`config.mk`:
```
export PLATFORM = ihp-sg13g2
export DESIGN_NAME = oam_sprite_unit_flat
export DESIGN_NICKNAME = d
export VERILOG_FILES = /design/src/rtl/oam_sprite_if.sv /design/src/rtl/oam_sprite_unit.sv /design/src/flat_wrapper.sv
export SDC_FILE = /design/constraint.sdc
export NUM_CORES = 2
export LEC_CHECK = 0
export ABC_AREA = 1
export ABC_CLOCK_PERIOD_IN_PS = 3600
export BUFFER_PORTS_ARGS = -buffer_cell sg13g2_buf_2
export CAP_MARGIN = 0
export CORE_MARGIN = 20
export CORE_UTILIZATION = 40
export CTS_CLUSTER_DIAMETER = 50
export DETAILED_ROUTE_END_ITERATION = 10
export PLACE_DENSITY_LB_ADDON = 0.12
export SYNTH_ARGS = -nofsm -noshare
export SYNTH_HDL_FRONTEND = slang
export SYNTH_SLANG_ARGS = --single-unit
```
`constraint.sdc`:
```
create_clock -name clk -period 3.6 [get_ports clk]
set_input_delay 0.54 -clock clk [delete_from_list [all_inputs] [get_ports clk]]
set_output_delay 0.54 -clock clk [all_outputs]
set_load 0.02 [all_outputs]
```
`src/rtl/oam_sprite_if.sv`:
```
// oam_sprite_if: CPU, DMA, evaluation and secondary-read signals of the OAM sprite unit
interface oam_sprite_if;
   logic       cpu_oamaddr_wren;
   logic       cpu_oamdata_wren;
   logic       cpu_oamdata_rden;
   logic [7:0] cpu_data_in;
   logic [7:0] cpu_data_out;
   logic       dma_write;
   logic [7:0] dma_address;
   logic [7:0] dma_data;
   logic       eval_start;
   logic [7:0] eval_scanline;
   logic       sprite_height_16;
   logic       eval_busy;
   logic       eval_done;
   logic [3:0] sprite_count;
   logic       sprite_overflow;
   logic       sprite0_in_range;
   logic [4:0] sec_oam_rd_addr;
   logic [7:0] sec_oam_rd_data;
   modport master (
      output cpu_oamaddr_wren, cpu_oamdata_wren, cpu_oamdata_rden, cpu_data_in,
      output dma_write, dma_address, dma_data,
      output eval_start, eval_scanline, sprite_height_16, sec_oam_rd_addr,
      input  cpu_data_out, eval_busy, eval_done, sprite_count, sprite_overflow,
      input  sprite0_in_range, sec_oam_rd_data
   );
   modport slave (
      input  cpu_oamaddr_wren, cpu_oamdata_wren, cpu_oamdata_rden, cpu_data_in,
      input  dma_write, dma_address, dma_data,
      input  eval_start, eval_scanline, sprite_height_16, sec_oam_rd_addr,
      output cpu_data_out, eval_busy, eval_done, sprite_count, sprite_overflow,
      output sprite0_in_range, sec_oam_rd_data
   );
endinterface

```
`src/rtl/oam_sprite_unit.sv`:
```
// oam_sprite_unit: primary/secondary OAM with CPU/DMA access and per-scanline sprite evaluation
module oam_sprite_unit #(
   parameter int MAX_SPRITES = 8
) (
   input logic clk,
   input logic reset,
   oam_sprite_if.slave bus
);
   localparam int SEC_BYTES = 4 * MAX_SPRITES;
   typedef enum logic [1:0] {IDLE, CLEAR, SCAN, DONE} state_t;
   state_t     state;
   logic [7:0] prim [256];
   logic [7:0] sec [SEC_BYTES];
   logic [7:0] oam_addr, scanline, cpu_rd, sec_rd, cur;
   logic       tall, busy, done, overflow, sprite0, stall, in_range, last;
   logic [5:0] n;
   logic [1:0] k;
   logic [3:0] count;
   logic [8:0] diff;
   assign bus.cpu_data_out     = cpu_rd;
   assign bus.eval_busy        = busy;
   assign bus.eval_done        = done;
   assign bus.sprite_count     = count;
   assign bus.sprite_overflow  = overflow;
   assign bus.sprite0_in_range = sprite0;
   assign bus.sec_oam_rd_data  = sec_rd;
   // n doubles as the clear index; in SCAN, k=0 is the Y-check cycle and k=1..3 copy bytes
   always_comb begin
      cur      = prim[{n, k}];
      diff     = {1'b0, scanline} - {1'b0, cur};
      in_range = !diff[8] && diff[7:0] < (tall ? 8'd16 : 8'd8);
      stall    = bus.dma_write && (state == CLEAR || state == SCAN);
      last     = n == 6'd63;
   end
   always_ff @(posedge clk) begin
      if (bus.dma_write)
         prim[oam_addr + bus.dma_address] <= bus.dma_data;
      else if (bus.cpu_oamdata_wren && !busy)
         prim[oam_addr] <= bus.cpu_data_in;
   end
   always_ff @(posedge clk) begin
      if (reset) begin
         oam_addr <= 8'd0;
         cpu_rd   <= 8'd0;
      end else begin
         if (bus.cpu_oamaddr_wren)
            oam_addr <= bus.cpu_data_in;
         else if (bus.cpu_oamdata_wren && !busy && !bus.dma_write)
            oam_addr <= oam_addr + 8'd1;
         if (bus.cpu_oamdata_rden)
            cpu_rd <= prim[oam_addr] & (oam_addr[1:0] == 2'd2 ? 8'hE3 : 8'hFF);
      end
   end
   always_ff @(posedge clk) begin
      if (reset) begin
         state    <= IDLE;
         busy     <= 1'b0;
         done     <= 1'b0;
         count    <= 4'd0;
         overflow <= 1'b0;
         sprite0  <= 1'b0;
         n        <= 6'd0;
         k        <= 2'd0;
         scanline <= 8'd0;
         tall     <= 1'b0;
         for (int i = 0; i < SEC_BYTES; i++) sec[i] <= 8'hFF;
      end else begin
         done <= 1'b0;
         case (state)
            IDLE: if (bus.eval_start) begin
               scanline <= bus.eval_scanline;
               tall     <= bus.sprite_height_16;
               count    <= 4'd0;
               overflow <= 1'b0;
               sprite0  <= 1'b0;
               n        <= 6'd0;
               k        <= 2'd0;
               busy     <= 1'b1;
               state    <= CLEAR;
            end
            CLEAR: if (!stall) begin
               sec[n[4:0]] <= 8'hFF;
               n <= n == 6'd31 ? 6'd0 : n + 6'd1;
               if (n == 6'd31) state <= SCAN;
            end
            SCAN: if (!stall) begin
               if (k == 2'd0 && in_range && count[3]) begin
                  overflow <= 1'b1;
                  done     <= 1'b1;
                  state    <= DONE;
               end else if (k == 2'd0 && !in_range) begin
                  n <= n + 6'd1;
                  if (last) begin
                     done  <= 1'b1;
                     state <= DONE;
                  end
               end else begin
                  sec[{count[2:0], k}] <= cur;
                  k <= k + 2'd1;
                  if (k == 2'd3) begin
                     count   <= count + 4'd1;
                     sprite0 <= sprite0 | (n == 6'd0);
                     n       <= n + 6'd1;
                     if (last) begin
                        done  <= 1'b1;
                        state <= DONE;
                     end
                  end
               end
            end
            DONE: begin
               busy  <= 1'b0;
               state <= IDLE;
            end
            default: state <= IDLE;
         endcase
      end
   end
   always_ff @(posedge clk) begin
      if (reset) sec_rd <= 8'hFF;
      else sec_rd <= sec[bus.sec_oam_rd_addr];
   end
endmodule

```
`src/flat_wrapper.sv`:
```
// flat-port wrapper written by rule: the top's interface ports become plain ports
module oam_sprite_unit_flat 
#(
   parameter int MAX_SPRITES = 8
)
  (clk, reset, bus_cpu_oamaddr_wren, bus_cpu_oamdata_wren, bus_cpu_oamdata_rden, bus_cpu_data_in, bus_dma_write, bus_dma_address, bus_dma_data, bus_eval_start, bus_eval_scanline, bus_sprite_height_16, bus_sec_oam_rd_addr, bus_cpu_data_out, bus_eval_busy, bus_eval_done, bus_sprite_count, bus_sprite_overflow, bus_sprite0_in_range, bus_sec_oam_rd_data);
  oam_sprite_if bus_i ();
  input logic clk;
  input logic reset;
  input wire logic [$bits(bus_i.cpu_oamaddr_wren)-1:0] bus_cpu_oamaddr_wren;
  input wire logic [$bits(bus_i.cpu_oamdata_wren)-1:0] bus_cpu_oamdata_wren;
  input wire logic [$bits(bus_i.cpu_oamdata_rden)-1:0] bus_cpu_oamdata_rden;
  input wire logic [$bits(bus_i.cpu_data_in)-1:0] bus_cpu_data_in;
  input wire logic [$bits(bus_i.dma_write)-1:0] bus_dma_write;
  input wire logic [$bits(bus_i.dma_address)-1:0] bus_dma_address;
  input wire logic [$bits(bus_i.dma_data)-1:0] bus_dma_data;
  input wire logic [$bits(bus_i.eval_start)-1:0] bus_eval_start;
  input wire logic [$bits(bus_i.eval_scanline)-1:0] bus_eval_scanline;
  input wire logic [$bits(bus_i.sprite_height_16)-1:0] bus_sprite_height_16;
  input wire logic [$bits(bus_i.sec_oam_rd_addr)-1:0] bus_sec_oam_rd_addr;
  output wire logic [$bits(bus_i.cpu_data_out)-1:0] bus_cpu_data_out;
  output wire logic [$bits(bus_i.eval_busy)-1:0] bus_eval_busy;
  output wire logic [$bits(bus_i.eval_done)-1:0] bus_eval_done;
  output wire logic [$bits(bus_i.sprite_count)-1:0] bus_sprite_count;
  output wire logic [$bits(bus_i.sprite_overflow)-1:0] bus_sprite_overflow;
  output wire logic [$bits(bus_i.sprite0_in_range)-1:0] bus_sprite0_in_range;
  output wire logic [$bits(bus_i.sec_oam_rd_data)-1:0] bus_sec_oam_rd_data;
  assign bus_i.cpu_oamaddr_wren = bus_cpu_oamaddr_wren;
  assign bus_i.cpu_oamdata_wren = bus_cpu_oamdata_wren;
  assign bus_i.cpu_oamdata_rden = bus_cpu_oamdata_rden;
  assign bus_i.cpu_data_in = bus_cpu_data_in;
  assign bus_i.dma_write = bus_dma_write;
  assign bus_i.dma_address = bus_dma_address;
  assign bus_i.dma_data = bus_dma_data;
  assign bus_i.eval_start = bus_eval_start;
  assign bus_i.eval_scanline = bus_eval_scanline;
  assign bus_i.sprite_height_16 = bus_sprite_height_16;
  assign bus_i.sec_oam_rd_addr = bus_sec_oam_rd_addr;
  assign bus_cpu_data_out = bus_i.cpu_data_out;
  assign bus_eval_busy = bus_i.eval_busy;
  assign bus_eval_done = bus_i.eval_done;
  assign bus_sprite_count = bus_i.sprite_count;
  assign bus_sprite_overflow = bus_i.sprite_overflow;
  assign bus_sprite0_in_range = bus_i.sprite0_in_range;
  assign bus_sec_oam_rd_data = bus_i.sec_oam_rd_data;
  oam_sprite_unit #(.MAX_SPRITES(MAX_SPRITES)) u_core (.clk(clk), .reset(reset), .bus(bus_i));
endmodule
```
==> impl_results.md <==
* Grt ovf at 0
* Final setup margin at -0.825 ns
* Fin. max-slew vios at 0
* Worst EP arrival at 4.87 ns
* Net switching power at 28.6 mW
* Worst min-delay path category: in2reg
* Pre-antenna DRT Iters at 5
* Max-fanout violation count at 5
* Startpoint types: register
* Cells after Synth at 16900
* Die width at 826 um
* Final setup vio count at ~270
* IO Pins at 69
* Dpl hpwl at 627000 um
* Clk_skew at approximately 0.02 ns
* Via count at 137000
* Logic pwr share at between 10% and 20%
* CP endpoint kind: register
* Num CTS Buffers at 654
* Fill cell count at 35500
* First-iteration detailed-routing DRC count at 10800
* Period utilisation layout at 123%
* Number of global-route vias before repair at 131000
* DRT Wirelength at 802000 um
* Switch share at roughly a quarter
* Syn avg cell area at around 15 sq um
* RSZ-0062 raised after global routing: true
* CP dominant cell by count: nand2_2
* DRC viols at 0
* Clock Sinks at 2363
* GRT Resource Usage Total at 14.6%
* Leak at 20800 nW
* Commonest non-fill, non-tap cell in the layout: nand2_1
* Worst-skew pair later-pin latency at around 0.56 ns
* Clock Pin Slew Worst Setup and Hold Paths at 0.02 ns
* Largest net degree at the start of global routing at 17
* Pwr Density at ~360 nW/um^2
* Die Area at 683000 sq um
* Die Ht at 826 um
* DR vias/cell at 6.32
* Setup WS pre-CTS at -1.34 ns
* Final min period at about 4.4 ns
* Clock share of power at 38.7%
* Critical Path Slowest Stage Cell: nand3_1
* Slew @ Worst Pin at 0.874 ns
* Share of layout cells above drive strength 1 at between 10% and 20%
* Tap Cells at 0
* Syn Std Cell Area at 247000 sq um
* P_int at 83.4 mW
* Port Buf Inserts at 68
* Antenna-violating nets left at 0
* Power, Total at between 100 and 150 mW
* Area grow syn2layout at 27.4%
* Required time worst endpoint at 4.04 ns
* Seq/Total Area, Yosys at between 40% and 50%
* Site row count at 207
* Drt wl/cell at 36.9 um
* Max Clock Freq at 226 MHz
* Gpl congestion at between 0.5 and 0.6
* Final #Nets at ~21000
* CTS Buffer Depth at 5
* Slew Limit Headroom at about two thirds
* First-pass GRT wire length at 1110000 um
* Max incr delay on CP at 0.40 ns
* Outcome: finished with violations
* Violated checks: fanout limit, setup timing
* Worst Path Class, Setup: reg2reg
* Initial Util at 40.2%
* Core box area at 615000 sq um
* Synth unique cells at 39
* Max-cap viol count at 0
* Max VDD drop at 0.0215 V
* Initial antenna violation count at 13
* Crit-path max FO at 8
* Root Driver: buf_16
* Yosys warns at 1
* Yosys reg bits at around 2400
* TritonCTS clock tree: built
* Final hold vios at 0
* Flop pwr share at 42.4%
* Commonest cells after routing, fill and taps aside: 3464 x nand2_1, 2885 x o21ai_1, 2363 x tiehi
* H-tree depth reported by CTS at 7
-- synth_stat cells, drive strengths merged --
library cell	count	area share [%]
mux2	7	0.051
xor2	9	0.053
nor4	14	0.079
nor2b	34	0.13
buf	1884	8.9
a21o	124	0.64
tiehi	1	0.0029
or3	7	0.036
nand2	4001	12
nand3	1400	5.1
a22oi	940	4.1
or4	18	0.11
and2	21	0.078
o21ai	2885	11
inv	665	1.5
nand3b	33	0.17
dfrbpq	2363	47
and3	5	0.026
a21oi	1307	4.8
nor3	133	0.49
nand4	23	0.10
a221oi	122	0.72
xnor2	12	0.070
nor2	434	1.3
nand2b	452	1.7
-- registers in the layout (all words and copies together), names as in the netlist, 4 cells and up, named ones only --
signal                      flops
u_core.bus.sprite_count         4
u_core.bus.cpu_data_out         8
u_core.prim                  2048
u_core.oam_addr                 8
u_core.bus.sec_oam_rd_data      8
u_core.n                        6
u_core.sec                    256
u_core.scanline                 8
-- layout make-up --
class / count / area [sq um] / area share, %
Sequential cell: 2363 / 116000 / 36.7
Multi-Input combinational cell: 12000 / 106000 / 33.7
Timing Repair Buffer: 3344 / 35900 / 11.4
Clock buffer: 800 / 34900 / 11.1
Tie cell: 2363 / 17100 / 5.44
Inverter: 665 / 3710 / 1.18
Clock inverter: 205 / 1510 / 0.479
Antenna cell: 6 / 32.7 / 0.0104
-- path summary, 6_finish.rpt --
kind | from | end | slack [ns] | cells past startpoint
hold / removal | bus_cpu_data_in[3] | u_core.oam_addr[3] | 0.25 | 3
setup / recovery | u_core.k[0] | u_core.sec[28][4] | -0.83 | 43
hold reg to reg | u_core.prim[11][1] | u_core.prim[11][1] | 0.28 | 2
setup reg to reg | u_core.k[0] | u_core.sec[28][4] | -0.83 | 43
-- power by group through the flow --
stage / combinational [mW] / sequential, mW / clock, mW
global placement: 20.0 / 47.6 / 0
finish: 21.3 / 47.4 / 43.3
detailed placement: 20.1 / 47.6 / 0
global route: 23.0 / 47.9 / 44.6
floorplan: 13.4 / 46.2 / 0
CTS: 20.7 / 47.4 / 43.3
-- stage by stage --
step | util (%) | TNS (ns) | std cells | hold slack, ns | area [sq um]
2_1_floorplan | - | 0 | 19300 | 0.268 | 265000
3_5_place_dp | 44.9 | -332.11 | 20600 | 0.281 | 276000
4_1_cts | 51.1 | -159.82 | 21700 | 0.0308 | 314000
6_report | 51.2 | -196.65 | 21700 | 0.251 | 315000
3_3_place_gp | 44.9 | -278.48 | 20600 | 0.277 | 276000
5_1_grt | 51.2 | -264.54 | 21700 | 0.0607 | 315000
-- worst max-delay path: cells and delay by family, from the launching register on --
kind	cells	cell delay (ns)
flops	1	0.24
compound gates	4	0.48
simple gates	24	2.10
buf+inv	15	1.43
-- metal layers --
metal	wire, um	global-route usage, %	vias to the layer above	part of all wire [%]
Metal5	6950	0.352	-	0.87
Metal4	56700	1.08	253	7.1
Metal3	378000	25.4	5921	47
Metal2	360000	32.3	64700	45
Metal1	-	-	66400	-
-- cells by family (layout without fill, tap and decap cells) --
kind of cell / Yosys count / after routing / share of synthesized area, %
compound gates: 5378 / 5378 / 20.9
xor+xnor: 21 / 21 / 0.123
buf+inv: 2549 / 5014 / 10.4
flops: 2363 / 2363 / 46.8
mux: 7 / 7 / 0.0513
other cells: 1 / 2369 / 0.00293
simple gates: 6575 / 6575 / 21.7
-- timing repair --
action	CTS	global route
hold endpoints to repair	8	0
hold buffers	3	0
endpoints found under the setup margin	273	273
gates resized for setup	161	110
setup buffers	111	26
pin swaps	66	62
Note: power is estimated with default switching activity, not from simulation.
